The PDK used here is IHP SG13G2 with a modified .lib file: the timing, capacitance and power values were changed, while the .lef, .gds and wire RC files are unchanged. All results below are for the modified .lib, and differ from what the original PDK gives.

<file path="src/rtl/rf_pkg.sv">
// rf_pkg: shared clear-engine state encoding and default register file geometry.
package rf_pkg;
  typedef enum logic {RF_IDLE = 1'b0, RF_CLEAR = 1'b1} rfState_t;
  localparam int DEFAULT_DATA_WIDTH = 32;
  localparam int DEFAULT_ADDR_WIDTH = 5;
  localparam int DEFAULT_DEPTH = 2 ** DEFAULT_ADDR_WIDTH;
endpackage

</file>
<file path="src/rtl/rf_clear_sequencer.sv">
// rf_clear_sequencer: walks every register index once, one per cycle, after a clear request.
module rf_clear_sequencer
  import rf_pkg::*;
#(
  parameter int ADDR_WIDTH = DEFAULT_ADDR_WIDTH
) (
  input  logic                  Clk,
  input  logic                  Reset,
  input  logic                  ClearReq,
  output logic                  Busy,
  output logic                  ClrEn,
  output logic [ADDR_WIDTH-1:0] ClrIndex
);
  rfState_t state, stateNext;
  logic [ADDR_WIDTH-1:0] indexNext;
  always_ff @(posedge Clk or posedge Reset)
    if (Reset) begin
      state    <= RF_IDLE;
      ClrIndex <= '0;
    end else begin
      state    <= stateNext;
      ClrIndex <= indexNext;
    end
  // The last index is all-ones, so the increment wraps the index back to 0 on exit.
  always_comb begin
    stateNext = state;
    indexNext = ClrIndex;
    if (state == RF_IDLE) begin
      stateNext = ClearReq ? RF_CLEAR : RF_IDLE;
      indexNext = '0;
    end else begin
      indexNext = ADDR_WIDTH'(ClrIndex + 1'b1);
      stateNext = (&ClrIndex) ? RF_IDLE : RF_CLEAR;
    end
  end
  assign Busy  = (state == RF_CLEAR);
  assign ClrEn = Busy;
endmodule

</file>
<file path="src/rtl/register_file_bypass.sv">
// register_file_bypass: 2-read/1-write register file with write bypass, optional zero register and clear engine.
module register_file_bypass
  import rf_pkg::*;
#(
  parameter int DATA_WIDTH = DEFAULT_DATA_WIDTH,
  parameter int ADDR_WIDTH = DEFAULT_ADDR_WIDTH,
  parameter int BYPASS     = 1,
  parameter int ZERO_REG   = 1
) (
  input  logic                  Clk,
  input  logic                  Reset,
  input  logic [ADDR_WIDTH-1:0] ReadRegister1,
  input  logic [ADDR_WIDTH-1:0] ReadRegister2,
  input  logic [ADDR_WIDTH-1:0] WriteRegister,
  input  logic [DATA_WIDTH-1:0] WriteData,
  input  logic                  RegWrite,
  input  logic                  ClearReq,
  output logic [DATA_WIDTH-1:0] ReadData1,
  output logic [DATA_WIDTH-1:0] ReadData2,
  output logic                  Busy
);
  localparam int DEPTH = 2 ** ADDR_WIDTH;
  logic [DATA_WIDTH-1:0] regs [DEPTH];
  logic                  clrEn;
  logic [ADDR_WIDTH-1:0] clrIndex;
  logic                  writeOk;
  rf_clear_sequencer #(.ADDR_WIDTH(ADDR_WIDTH)) sequencer (
    .Clk      (Clk),
    .Reset    (Reset),
    .ClearReq (ClearReq),
    .Busy     (Busy),
    .ClrEn    (clrEn),
    .ClrIndex (clrIndex)
  );
  assign writeOk = RegWrite && !Busy && !(ZERO_REG != 0 && WriteRegister == '0);
  always_ff @(posedge Clk or posedge Reset)
    if (Reset)
      for (int i = 0; i < DEPTH; i++) regs[i] <= '0;
    else if (clrEn)
      regs[clrIndex] <= '0;
    else if (writeOk)
      regs[WriteRegister] <= WriteData;
  // Reset forces zero on the read ports so a bypassed write cannot leak out while it is held.
  always_comb
    ReadData1 = (Reset || (ZERO_REG != 0 && ReadRegister1 == '0)) ? '0 :
                (BYPASS != 0 && writeOk && WriteRegister == ReadRegister1) ? WriteData :
                regs[ReadRegister1];
  always_comb
    ReadData2 = (Reset || (ZERO_REG != 0 && ReadRegister2 == '0)) ? '0 :
                (BYPASS != 0 && writeOk && WriteRegister == ReadRegister2) ? WriteData :
                regs[ReadRegister2];
endmodule
</file>
<file path="config.mk">
export PLATFORM = ihp-sg13g2
export DESIGN_NAME = register_file_bypass
export DESIGN_NICKNAME = d
export VERILOG_FILES = /design/src/rtl/rf_pkg.sv /design/src/rtl/rf_clear_sequencer.sv /design/src/rtl/register_file_bypass.sv
export SDC_FILE = /design/constraint.sdc
export NUM_CORES = 2
export LEC_CHECK = 0
export BUFFER_PORTS_ARGS = -buffer_cell sg13g2_buf_4
export CAP_MARGIN = 5
export CORE_ASPECT_RATIO = 1.2
export CORE_MARGIN = 20
export CORE_UTILIZATION = 64
export CTS_BUF_LIST = sg13g2_buf_4 sg13g2_buf_8
export DETAILED_ROUTE_END_ITERATION = 7
export GPL_TIMING_DRIVEN = 0
export LIB_FILES = /design/modified/sg13g2_stdcell_typ_1p20V_25C.lib
export PLACE_DENSITY = 0.85
export RECOVER_POWER = 100
export SYNTH_ARGS = -nofsm -noshare
export SYNTH_HDL_FRONTEND = slang
export SYNTH_HIERARCHICAL = 1
export SYNTH_SLANG_ARGS = --single-unit
</file>
<file path="constraint.sdc">
create_clock -name Clk -period 42.5 [get_ports Clk]
set_clock_uncertainty 0.15 [all_clocks]
set_input_delay 2.125 -clock Clk [delete_from_list [all_inputs] [get_ports Clk]]
set_output_delay 2.125 -clock Clk [all_outputs]
set_load 0.05 [all_outputs]
</file>
<file path="ihp-sg13g2_excerpts/config.mk">
# Excerpt of ihp-sg13g2/config.mk
# The design's config.mk overrides what is set with ?=.
export DONT_USE_CELLS += \
sg13g2_lgcp_1 \
sg13g2_sighold \
sg13g2_slgcp_1 \
sg13g2_dfrbp_2
export MIN_ROUTING_LAYER    ?= Metal2
export MAX_ROUTING_LAYER    ?= Metal5
</file>
<file path="ihp-sg13g2_excerpts/tech.lef">
# Excerpt of ihp-sg13g2/lef/sg13g2_tech.lef
LAYER Metal1
  TYPE ROUTING ;
  DIRECTION HORIZONTAL ;
  PITCH 0.42 ;
  WIDTH 0.16 ;
END Metal1
LAYER Metal2
  TYPE ROUTING ;
  DIRECTION VERTICAL ;
  PITCH 0.48 ;
  WIDTH 0.20 ;
END Metal2
LAYER Metal3
  TYPE ROUTING ;
  DIRECTION HORIZONTAL ;
  PITCH 0.42 ;
  WIDTH 0.20 ;
END Metal3
LAYER Metal4
  TYPE ROUTING ;
  DIRECTION VERTICAL ;
  PITCH 0.48 ;
  WIDTH 0.20 ;
END Metal4
LAYER Metal5
  TYPE ROUTING ;
  DIRECTION HORIZONTAL ;
  PITCH 0.42 ;
  WIDTH 0.20 ;
END Metal5
# Excerpt of ihp-sg13g2/lef/sg13g2_stdcell.lef
SITE CoreSite
  CLASS CORE ;
  SIZE 0.48 BY 3.78 ;
END CoreSite
</file>
<file path="ihp-sg13g2_excerpts/setRC.tcl">
# Excerpt of ihp-sg13g2/setRC.tcl
# Resistance in kohm and capacitance in pF, per um of wire. Final timing uses extracted values instead.
set_layer_rc -layer Metal2 -resistance 2.53519E-03 -capacitance 1.69121E-04
set_layer_rc -layer Metal3 -resistance 1.54329E-03 -capacitance 1.82832E-04
set_layer_rc -layer Metal4 -resistance 6.31424E-04 -capacitance 1.66454E-04
set_layer_rc -layer Metal5 -resistance 6.84051E-04 -capacitance 8.57431E-05
set_wire_rc -signal -resistance 2.07259E-03 -capacitance 1.73072E-04
set_wire_rc -clock -resistance 2.48603E-03 -capacitance 1.44812E-04
</file>
<file path="ihp-sg13g2_excerpts/modified/cells.lib">
/* modified .lib (not the original values) */
/* Excerpt of the modified library that the flow read. It holds, for a selection of cell families,
   the type with the most instances after synthesis. Some cells of the worst setup path after
   synthesis are included. Delay tables are given for some arcs of that path, cut to the rows and
   columns near its slews and loads. Further tables are examples, with their first few index points
   only. Everything else is left out. */
/* /design/modified/sg13g2_stdcell_typ_1p20V_25C.lib (modified) */
library (sg13g2_stdcell_typ_1p20V_25C) {
  delay_model : table_lookup;
  capacitive_load_unit (1,pf);
  leakage_power_unit : "1pW";
  time_unit : "1ns";
  voltage_unit : "1V";
  nom_voltage : 1.2;
  power_lut_template (POWER_7x7ds1) {
    variable_1 : input_transition_time;
    variable_2 : total_output_net_capacitance;
  }
  lu_table_template (TIMING_DELAY_7x7ds1) {
    variable_1 : input_net_transition;
    variable_2 : total_output_net_capacitance;
  }
  power_lut_template (passive_POWER_7x1ds1) {
    variable_1 : input_transition_time;
  }
  cell (sg13g2_a22oi_1) {
    area : 10.8486;
    cell_leakage_power : 77.7644;
    pin (Y) {
      direction : "output";
      function : "!((A1*A2)+(B1*B2))";
      max_capacitance : 0.3;
      timing () {
        related_pin : "A1";
        timing_sense : negative_unate;
        timing_type : combinational;
        cell_rise (TIMING_DELAY_7x7ds1) {
          index_1 ("0.0186, 0.0966");
          index_2 ("0.001, 0.0234");
          values ( \
            "0.0562383, 0.192972", \
            "0.0853091, 0.22761" \
          );
        }
      }
    }
    pin (A1) {
      direction : "input";
      capacitance : 0.00291739;
    }
    pin (A2) {
      direction : "input";
      capacitance : 0.00290995;
    }
    pin (B1) {
      direction : "input";
      capacitance : 0.0028556;
    }
    pin (B2) {
      direction : "input";
      capacitance : 0.00283447;
    }
  }
  cell (sg13g2_and2_1) {
    area : 9.072;
    cell_leakage_power : 130.73;
    pin (X) {
      direction : "output";
      function : "(A*B)";
      max_capacitance : 0.3;
      timing () {
        related_pin : "A";
        timing_sense : positive_unate;
        timing_type : combinational;
        cell_rise (TIMING_DELAY_7x7ds1) {
          index_1 ("0.0186, 0.0966");
          index_2 ("0.001, 0.0234, 0.039");
          values ( \
            "0.0895016, 0.182361, 0.24136", \
            "0.132958, 0.227131, 0.286027" \
          );
        }
      }
    }
    pin (A) {
      direction : "input";
      capacitance : 0.00272054;
    }
    pin (B) {
      direction : "input";
      capacitance : 0.00271365;
    }
  }
  cell (sg13g2_buf_1) {
    area : 7.2576;
    cell_leakage_power : 61.7775;
    pin (X) {
      direction : "output";
      function : "A";
      max_capacitance : 0.3;
      timing () {
        related_pin : "A";
        timing_sense : positive_unate;
        timing_type : combinational;
        cell_fall (TIMING_DELAY_7x7ds1) {
          index_1 ("0.0186, 0.0966");
          index_2 ("0.001, 0.0234");
          values ( \
            "0.0537523, 0.110049", \
            "0.0871909, 0.144979" \
          );
        }
      }
    }
    pin (A) {
      direction : "input";
      capacitance : 0.002535;
    }
  }
  cell (sg13g2_dfrbpq_1) {
    area : 48.9888;
    cell_leakage_power : 301.204;
    pin (Q) {
      direction : "output";
      function : "IQ";
      max_capacitance : 0.3;
      timing () {
        related_pin : "CLK";
        timing_sense : non_unate;
        timing_type : rising_edge;
        cell_rise (TIMING_DELAY_7x7ds1) {
          index_1 ("0.0186, 0.0966, 0.174");
          index_2 ("0.001, 0.0234, 0.039");
          values ( \
            "0.303245, 0.429819, 0.513852", \
            "0.376133, 0.503822, 0.58808", \
            "0.425931, 0.553385, 0.637622" \
          );
        }
      }
    }
    pin (CLK) {
      direction : "input";
      capacitance : 0.00326822;
      internal_power () {
        rise_power (passive_POWER_7x1ds1) {
          index_1 ("0.0186, 0.0966");
          values ( \
            "0.00950025, 0.00916803" \
          );
        }
      }
    }
    pin (D) {
      direction : "input";
      capacitance : 0.00167515;
    }
    pin (RESET_B) {
      direction : "input";
      capacitance : 0.00600226;
    }
    ff (IQ,IQN) {
      clear : "RESET_B'";
      clocked_on : "CLK";
      next_state : "D";
    }
  }
  cell (sg13g2_inv_1) {
    area : 5.4432;
    cell_leakage_power : 57.9629;
    pin (Y) {
      direction : "output";
      function : "!(A)";
      max_capacitance : 0.3;
      timing () {
        related_pin : "A";
        timing_sense : negative_unate;
        timing_type : combinational;
        cell_rise (TIMING_DELAY_7x7ds1) {
          index_1 ("0.0186, 0.0966");
          index_2 ("0.18, 0.3");
          values ( \
            "0.746169, 1.22327", \
            "0.811509, 1.28766" \
          );
        }
      }
    }
    pin (A) {
      direction : "input";
      capacitance : 0.00306817;
    }
  }
  cell (sg13g2_mux4_1) {
    area : 38.1024;
    cell_leakage_power : 334.782;
    pin (X) {
      direction : "output";
      function : "(A0*(!S0*!S1))+(A1*(S0*!S1))+(A2*(!S0*S1))+(A3*(S0*S1))";
      max_capacitance : 0.3;
      timing () {
        related_pin : "A0";
        timing_sense : positive_unate;
        timing_type : combinational;
        cell_rise (TIMING_DELAY_7x7ds1) {
          index_1 ("0.0186, 0.0966");
          index_2 ("0.001, 0.0234, 0.039");
          values ( \
            "0.170491, 0.269297, 0.325056", \
            "0.211353, 0.310326, 0.366106" \
          );
        }
      }
      internal_power () {
        related_pin : "S1";
        rise_power (POWER_7x7ds1) {
          index_1 ("0.0186, 0.0966, 0.174");
          index_2 ("0.001, 0.0234, 0.039");
          values ( \
            "0.00922122, 0.00959223, 0.0096489", \
            "0.00958504, 0.0100344, 0.0100639", \
            "0.00992226, 0.0102621, 0.0103514" \
          );
        }
      }
    }
    pin (A0) {
      direction : "input";
      capacitance : 0.00375624;
    }
    pin (A1) {
      direction : "input";
      capacitance : 0.00372565;
    }
    pin (A2) {
      direction : "input";
      capacitance : 0.00375442;
    }
    pin (A3) {
      direction : "input";
      capacitance : 0.00383779;
    }
    pin (S0) {
      direction : "input";
      capacitance : 0.0111359;
    }
    pin (S1) {
      direction : "input";
      capacitance : 0.00677437;
    }
  }
  cell (sg13g2_nand2_1) {
    area : 7.2576;
    cell_leakage_power : 56.8719;
    pin (Y) {
      direction : "output";
      function : "!(A*B)";
      max_capacitance : 0.3;
    }
    pin (A) {
      direction : "input";
      capacitance : 0.00294365;
    }
    pin (B) {
      direction : "input";
      capacitance : 0.00303768;
    }
  }
  cell (sg13g2_nand3_1) {
    area : 9.072;
    pin (Y) {
      direction : "output";
      function : "!(A*B*C)";
      max_capacitance : 0.3;
      timing () {
        related_pin : "B";
        timing_sense : negative_unate;
        timing_type : combinational;
        cell_rise (TIMING_DELAY_7x7ds1) {
          index_1 ("1.263, 2.5074");
          index_2 ("0.039, 0.0648");
          values ( \
            "0.774862, 0.995071", \
            "1.03456, 1.35677" \
          );
        }
      }
    }
    pin (A) {
      direction : "input";
      capacitance : 0.00293737;
    }
    pin (B) {
      direction : "input";
      capacitance : 0.00306968;
    }
    pin (C) {
      direction : "input";
      capacitance : 0.00303875;
    }
  }
  cell (sg13g2_nand4_1) {
    area : 10.8864;
    pin (Y) {
      direction : "output";
      function : "!(A*B*C*D)";
      max_capacitance : 0.3;
      timing () {
        related_pin : "A";
        timing_sense : negative_unate;
        timing_type : combinational;
        cell_fall (TIMING_DELAY_7x7ds1) {
          index_1 ("0.6408, 1.263, 2.5074");
          index_2 ("0.001, 0.0234");
          values ( \
            "0.245031, 0.673798", \
            "0.327726, 0.879229", \
            "0.450224, 1.17343" \
          );
        }
      }
    }
    pin (A) {
      direction : "input";
      capacitance : 0.00292845;
    }
    pin (B) {
      direction : "input";
      capacitance : 0.00307055;
    }
    pin (C) {
      direction : "input";
      capacitance : 0.00308965;
    }
    pin (D) {
      direction : "input";
      capacitance : 0.00305933;
    }
  }
  cell (sg13g2_nor2_1) {
    area : 7.2576;
    cell_leakage_power : 69.6557;
    pin (Y) {
      direction : "output";
      function : "!(A+B)";
      max_capacitance : 0.3;
      timing () {
        related_pin : "A";
        timing_sense : negative_unate;
        timing_type : combinational;
        cell_rise (TIMING_DELAY_7x7ds1) {
          index_1 ("0.0186, 0.0966, 0.174");
          index_2 ("0.001, 0.0234");
          values ( \
            "0.0645998, 0.266292", \
            "0.10104, 0.314222", \
            "0.120841, 0.356042" \
          );
        }
      }
    }
    pin (A) {
      direction : "input";
      capacitance : 0.00398329;
    }
    pin (B) {
      direction : "input";
      capacitance : 0.00382397;
    }
  }
  cell (sg13g2_o21ai_1) {
    area : 9.072;
    cell_leakage_power : 102.578;
    pin (Y) {
      direction : "output";
      function : "!((A1+A2)*B1)";
      max_capacitance : 0.3;
      timing () {
        related_pin : "A1";
        timing_sense : negative_unate;
        timing_type : combinational;
        cell_rise (TIMING_DELAY_7x7ds1) {
          index_1 ("0.0186, 0.0966");
          index_2 ("0.001, 0.0234, 0.039");
          values ( \
            "0.0675099, 0.225863, 0.334294", \
            "0.0963018, 0.258592, 0.367309" \
          );
        }
      }
      internal_power () {
        related_pin : "B1";
        rise_power (POWER_7x7ds1) {
          index_1 ("0.0186, 0.0966");
          index_2 ("0.001, 0.0234, 0.039");
          values ( \
            "0.00222672, 0.00290197, 0.00289195", \
            "0.00202507, 0.00259164, 0.00264287" \
          );
        }
      }
    }
    pin (A1) {
      direction : "input";
      capacitance : 0.00472017;
    }
    pin (A2) {
      direction : "input";
      capacitance : 0.00467684;
    }
    pin (B1) {
      direction : "input";
      capacitance : 0.00449348;
    }
  }
  cell (sg13g2_or4_1) {
    area : 14.5152;
    cell_leakage_power : 129.073;
    pin (X) {
      direction : "output";
      function : "(A+B+C+D)";
      max_capacitance : 0.3;
      timing () {
        related_pin : "A";
        timing_sense : positive_unate;
        timing_type : combinational;
        cell_rise (TIMING_DELAY_7x7ds1) {
          index_1 ("0.0186, 0.0966, 0.174");
          index_2 ("0.001, 0.0234");
          values ( \
            "0.072954, 0.148166", \
            "0.11948, 0.194527", \
            "0.151631, 0.228012" \
          );
        }
      }
    }
    pin (A) {
      direction : "input";
      capacitance : 0.00248434;
    }
    pin (B) {
      direction : "input";
      capacitance : 0.00239726;
    }
    pin (C) {
      direction : "input";
      capacitance : 0.00236581;
    }
    pin (D) {
      direction : "input";
      capacitance : 0.002287;
    }
  }
  cell (sg13g2_xnor2_1) {
    area : 14.5152;
    cell_leakage_power : 157.761;
    pin (Y) {
      direction : "output";
      function : "!(A^B)";
      max_capacitance : 0.3;
      timing () {
        related_pin : "A";
        timing_sense : non_unate;
        timing_type : combinational;
        cell_rise (TIMING_DELAY_7x7ds1) {
          index_1 ("0.0186, 0.0966");
          index_2 ("0.001, 0.0234, 0.039");
          values ( \
            "0.0549401, 0.188279, 0.27911", \
            "0.0827572, 0.220769, 0.311968" \
          );
        }
      }
    }
    pin (A) {
      direction : "input";
      capacitance : 0.00798294;
    }
    pin (B) {
      direction : "input";
      capacitance : 0.0072254;
    }
  }
}
</file>
(results with the modified .lib)
Word level (Yosys, flattened, before mapping)
Index checks and enable logic that the tools add are counted.
{"block": "word_totals", "word_cells": 85, "ff_bits": 1030, "out_inout_bits": 65, "in_bits": 51}
{"block": "classes", "magnitude_cmp": 6, "bitwise_logic": 6, "n_eq_ne": 2, "n_addsub": 1, "n_reduce_logical": 15, "mux": 21}
{"op": "$mux W1024", "n": 2}
{"op": "$and A1024 B1024 Y1024", "n": 1}
{"op": "$bwmux W1024", "n": 1}
{"op": "$not A1024 Y1024", "n": 1}
{"op": "$bmux W32 S5", "n": 2}
{"op": "$demux W32 S5", "n": 2}
{"op": "$mux W32", "n": 10}
{"op": "$ge A6 B6 Y1 const B", "n": 4}
{"op": "$not A5 Y6", "n": 4}
{"op": "$logic_not A5 Y1", "n": 3}
{"op": "$lt A6 B1 Y1 const B", "n": 2}
{"op": "$eq A5 B5 Y1", "n": 2}
{"op": "$logic_and A1 B1 Y1", "n": 6}
{"op": "$add A5 B1 Y5 const B", "n": 1}
{"op": "$mux W5", "n": 1}
{"op": "$reduce_and A5 Y1", "n": 1}
{"op": "$mux W1", "n": 3}
{"op": "$logic_not A1 Y1", "n": 2}
{"op": "$logic_or A1 B1 Y1", "n": 2}
{"op": "$reduce_bool A2 Y1", "n": 1}

Longest topological paths before layout
{"block": "logic_depth", "ltp_word": 8, "depth_mapped": 12, "ltp_nobuf": 6}

Hierarchy
The synthesis kept the hierarchy.
{"module": "register_file_bypass", "cells_per_inst": 4988, "seq_area_each_um2": 50164.5, "area_each_um2": 103265.2, "instances": 1}
{"module": "rf_clear_sequencer", "cells_per_inst": 24, "seq_area_each_um2": 293.9, "area_each_um2": 466.3, "instances": 1}

Worst setup path after synthesis
Ideal clock, no wire load.
{"block": "synth_path", "path_kind": "input to output", "start": "in Reset", "end": "out ReadData1[19]", "t_arrival_ns": 32.593, "path_stages": 4, "required_ns": 40.225, "n_path_buf": 1, "path_slack_ns": 7.632, "path_cell_list": "buf_1 > inv_1 > nand4_1 > nand3_1"}
{"block": "synth_between", "elab_chain_cells": 2}
{"item": "from (decl)", "line_no": "register_file_bypass.sv:11", "text": "input logic Reset,"}
{"item": "$logic_or A1 B1 Y1", "line_no": "register_file_bypass.sv:45", "text": "ReadData1 = (Reset || (ZERO_REG != 0 && ReadRegister1 == '0)) ? '0 :"}
{"item": "$mux W32", "line_no": "register_file_bypass.sv:45"}
{"item": "to (decl)", "line_no": "register_file_bypass.sv:18", "text": "output logic [DATA_WIDTH-1:0] ReadData1,"}
No other way between the ends.

Final worst setup path
{"block": "layout_path", "start": "in ReadRegister1[0]", "end": "out ReadData1[0]"}
{"block": "layout_between", "elab_chain_cells": 6, "elab_cells_between_ends": 10, "cone_classes": "eq/ne (1); mux (5); bitwise (1); reduce/logical (3)"}
{"item": "from (decl)", "line_no": "register_file_bypass.sv:12", "text": "input logic [ADDR_WIDTH-1:0] ReadRegister1,"}
{"item": "$not A5 Y6 (implied by the code)", "line_no": "register_file_bypass.sv:47", "text": "regs[ReadRegister1];"}
{"item": "$bmux W32 S5", "line_no": "register_file_bypass.sv:47"}
{"item": "$mux W32 (implied by the code) (2 in a row)", "line_no": "register_file_bypass.sv:47"}
{"item": "$mux W32", "line_no": "register_file_bypass.sv:46", "text": "(BYPASS != 0 && writeOk && WriteRegister == ReadRegister1) ? WriteData :"}
{"item": "$mux W32 *", "line_no": "register_file_bypass.sv:45"}
Every way passes the cells marked *; elsewhere a longest branch is shown, timed or not. The select of a mux whose other input is x is not followed.

Use of the excerpt's cells after synthesis
{"lib_cell": "dfrbpq_1", "n": 1030, "area_um2": 50458.5}
{"lib_cell": "nand2_1", "n": 894, "area_um2": 6488.3}
{"lib_cell": "o21ai_1", "n": 861, "area_um2": 7811.0}
{"lib_cell": "mux4_1", "n": 556, "area_um2": 21184.9}
{"lib_cell": "a22oi_1", "n": 277, "area_um2": 3005.1}
{"lib_cell": "inv_1", "n": 238, "area_um2": 1295.5}
{"lib_cell": "buf_1", "n": 207, "area_um2": 1502.3}
{"lib_cell": "nor2_1", "n": 55, "area_um2": 399.2}
{"lib_cell": "and2_1", "n": 43, "area_um2": 390.1}
{"lib_cell": "nand3_1", "n": 31, "area_um2": 281.2}
{"lib_cell": "nand4_1", "n": 22, "area_um2": 239.5}
{"lib_cell": "xnor2_1", "n": 7, "area_um2": 101.6}
{"lib_cell": "or4_1", "n": 3, "area_um2": 43.5}
{"lib_cell": "other types (26)", "n": 788, "area_um2": 10530.8}
{"lib_cell": "all cells", "n": 5012, "area_um2": 103731.5}

Slew, load and delay along the worst setup path after synthesis
Ideal clock, no wire load.
{"block": "synth_launch", "path_kind": "input to output", "port_arrival_ns": 2.1250}
{"lib_cell": "buf_1", "pins": "A to X", "edges": "fall to fall", "input_slew_ns": 0.0000, "fanout": 5, "load_pF": 0.0147, "cell_delay_ns": 0.0801}
{"lib_cell": "inv_1", "pins": "A to Y", "edges": "fall to rise", "input_slew_ns": 0.0552, "fanout": 1026, "load_pF": 6.1642, "cell_delay_ns": 24.5468}
{"lib_cell": "nand4_1", "pins": "A to Y", "edges": "rise to fall", "input_slew_ns": 35.6275, "fanout": 1, "load_pF": 0.0030, "cell_delay_ns": 4.1742}
{"lib_cell": "nand3_1", "pins": "B to Y", "edges": "fall to rise", "input_slew_ns": 4.5395, "fanout": 1, "load_pF": 0.0500, "cell_delay_ns": 1.6670}
{"block": "synth_capture", "t_arrival_ns": 32.5932, "required_ns": 40.2250, "path_slack_ns": 7.6318}

(results with the modified .lib)
==> impl_metrics.env <==
export IMPL_antenna_cells=0
export IMPL_clockRootBuffer="buf_8"
export IMPL_clk_latency_ns=0.49
export IMPL_port_buffers=70
export IMPL_setup_viol=0
export IMPL_max_clock_freq_mhz=86.8
export IMPL_initial_utilization=0.650
export IMPL_clock_sinks=1030
export IMPL_area_growth_pct=8.03
export IMPL_dr_pass1_iters=8
export IMPL_yosysWarnings=4
export IMPL_vias_per_cell=9.67
export IMPL_finalCritPeriodShare=0.271
export IMPL_p_leak_nw=3450
export IMPL_drv_fanout=1
export IMPL_hold_class="reg -> reg"
export IMPL_worst_ep_required_time_ns=40.23
export IMPL_violations="max-fanout violations"
export IMPL_dieArea_um2=196000
export IMPL_numCtsBuffers=178
export IMPL_wl_metal2_um=128000
export IMPL_postCtsHoldBufs=0
export IMPL_synth_distinct_cells=39
export IMPL_power_density_nw_per_um2=18.0
export IMPL_wl_per_cell_um=70.8
export IMPL_tightest_slew_ns=1.07
export IMPL_fin_cells=5929
export IMPL_metal3_length_um=160000
export IMPL_hpwl_um=327000
export IMPL_antenna_found_initial=2
export IMPL_clock_path_buffers=4
export IMPL_rsz0062_at_grt="false"
export IMPL_slew_violations=0
export IMPL_crit_fanout=8
export IMPL_arrival_ns=9.25
export IMPL_finalWeightedCongestion=0.670
export IMPL_crit_path_end_kind="output port"
export IMPL_ant_nets=0
export IMPL_synth_seq_cells=1030
export IMPL_grt_pass1_vias=50388
export IMPL_status="finished with violations"
export IMPL_syn_inst=5012
export IMPL_yosysTopAreaCell="dfrbpq_1"
export IMPL_peakVddDrop_uv=406
export IMPL_die_width_um=408
export IMPL_htreeDepth=5
export IMPL_post_route_drc_count=0
export IMPL_n_tap_cell=0
export IMPL_cts_setup_buffers=0
export IMPL_crit_type="in -> out"
export IMPL_rows=115
export IMPL_die_h_um=481
export IMPL_cts_resized_gates=0
export IMPL_postRouteWirelength_um=420000
export IMPL_start_kind="primary input"
export IMPL_yosys_area_top_type_share=0.486
export IMPL_metal4WireLength_um=110000
export IMPL_grt_pass1_wl_um=545000
export IMPL_post_route_min_period_ns=11.52
export IMPL_core_area_um2=160000
export IMPL_track_usage=0.268
export IMPL_hold_violations=0
export IMPL_slew_headroom=0.573
export IMPL_dp_cells=5749
export IMPL_num_io_pins=116
export IMPL_syn_avg_cell_area_um2=20.7
export IMPL_netlist_area_um2=104000
export IMPL_drt_initial_drc_count=10693
export IMPL_clkSlewWorstSetupHoldPaths_ns=0.04
export IMPL_syn_num_nets=5063
export IMPL_ys_top_cells_by_area="dfrbpq_1 (49%), mux4_1 (20%), o21ai_1 (7.5%), nand2_1 (6.3%), a22oi_1 (2.9%)"
export IMPL_grt_overflow_total=0
export IMPL_cts_tree="done"
export IMPL_grt_max_degree=17
export IMPL_maxCapViolations=0
export IMPL_nets=5980
export IMPL_synth_ff_type="dfrbpq_1"
export IMPL_drive_above_1_share=0.0779
export IMPL_via_count=57328
export IMPL_yosysSeqAreaShare=0.486
export IMPL_mostFrequentLayoutCells="buf_1 (1,083), dfrbpq_1 (1,030), nand2_1 (894)"
export IMPL_layout_commonest_cell="buf_1"
export IMPL_final_setup_tns_ns=0
-- critical path, stage by stage --
cell	delay (ns)
buf_4	0.10
buf_1	0.37
buf_1	0.36
buf_1	0.64
buf_1	0.50
buf_1	0.74
buf_1	0.35
buf_1	0.65
buf_1	0.45
buf_1	0.58
buf_1	0.46
buf_1	0.75
mux4_1	0.43
a22oi_1	0.16
nand2_1	0.26
buf_1	0.25
-- power breakdown --
| part | switching, W | total, W | internal, W |
|---|---|---|---|
| combinational | 0.000227 | 0.000340 | 0.000113 |
| clock | 0.000292 | 0.000529 | 0.000234 |
| sequential | 0.00000733 | 0.00114 | 0.00114 |
-- synthesized netlist by cell type, types with 3 or more instances --
cell / number
or2_1: 3
nor2_2: 6
buf_8: 75
inv_2: 6
buf_4: 175
nor2_1: 55
a21oi_2: 5
and3_1: 4
a221oi_1: 29
a21oi_1: 72
nand2_1: 894
buf_2: 156
inv_1: 238
o21ai_1: 861
nand3_1: 31
mux4_1: 556
dfrbpq_1: 1030
xor2_1: 7
and2_1: 43
or4_1: 3
nor2b_2: 5
nand3b_1: 4
mux2_1: 100
xnor2_1: 7
buf_1: 207
a22oi_1: 277
nor3_1: 26
nor2b_1: 49
buf_16: 3
nor3_2: 4
nand4_1: 22
nand2b_1: 52
-- registers in the layout (all words and copies together) (netlist names) --
register	flops
regs	1024
sequencer/ClrIndex	5
sequencer/Busy	1
-- per-layer routing --
layer,up-vias,share of wire,track usage
Metal1,21313,-,-
Metal2,26132,0.30,0.504
Metal3,7935,0.38,0.387
Metal4,1948,0.26,0.185
Metal5,-,0.053,0.0254
-- worst paths after layout --
path / slack (ns) / cells after the start / startpoint / end
max: 30.98 / 16 / ReadRegister1[0] / ReadData1[0]
min: 0.43 / 2 / regs[406] / regs[406]
max reg2reg: 38.44 / 11 / sequencer/Busy / regs[1007]
min reg2reg: 0.43 / 2 / regs[406] / regs[406]
max in group asynchronous: 37.81 / 10 / Reset / regs[213]
min in group asynchronous: 2.24 / 2 / Reset / sequencer/ClrIndex[4]
-- area by class of cell --
cell class	count	area (um2)
Buffer	616	5940
Clock buffer	179	4220
Clock inverter	1	7.26
Fill cell	6635	47600
Inverter	245	1340
Multi-Input combinational cell	3121	44500
Sequential cell	1030	50500
Timing Repair Buffer	737	5600
-- logic make-up (layout without fill, tap and decap cells) --
group                  Yosys count  count (layout)  synth area share
flip-flops                    1030            1030             0.486
buffers and inverters          861            1778            0.0840
AND/OR/NAND/NOR               1206            1206            0.0904
AO/OA/AOI/OAI                 1245            1245             0.115
multiplexers                   656             656             0.222
XOR/XNOR                        14              14           0.00196
-- metrics by stage --
stage | setup WS (ns) | instance area, um2 | power [W] | util | hold WS [ns]
2_1_floorplan | 6.30 | 104000 | 0.00145 | - | 0.366
3_3_place_gp | -3.52 | 105000 | 0.00158 | 0.656 | 0.393
3_5_place_dp | 32.35 | 110000 | 0.00149 | 0.687 | 0.402
4_1_cts | 32.32 | 114000 | 0.00198 | 0.713 | 0.419
5_1_grt | 31.32 | 112000 | 0.00201 | 0.702 | 0.448
6_report | 30.98 | 112000 | 0.00201 | 0.702 | 0.432
Power figures use the tool's default switching activity.
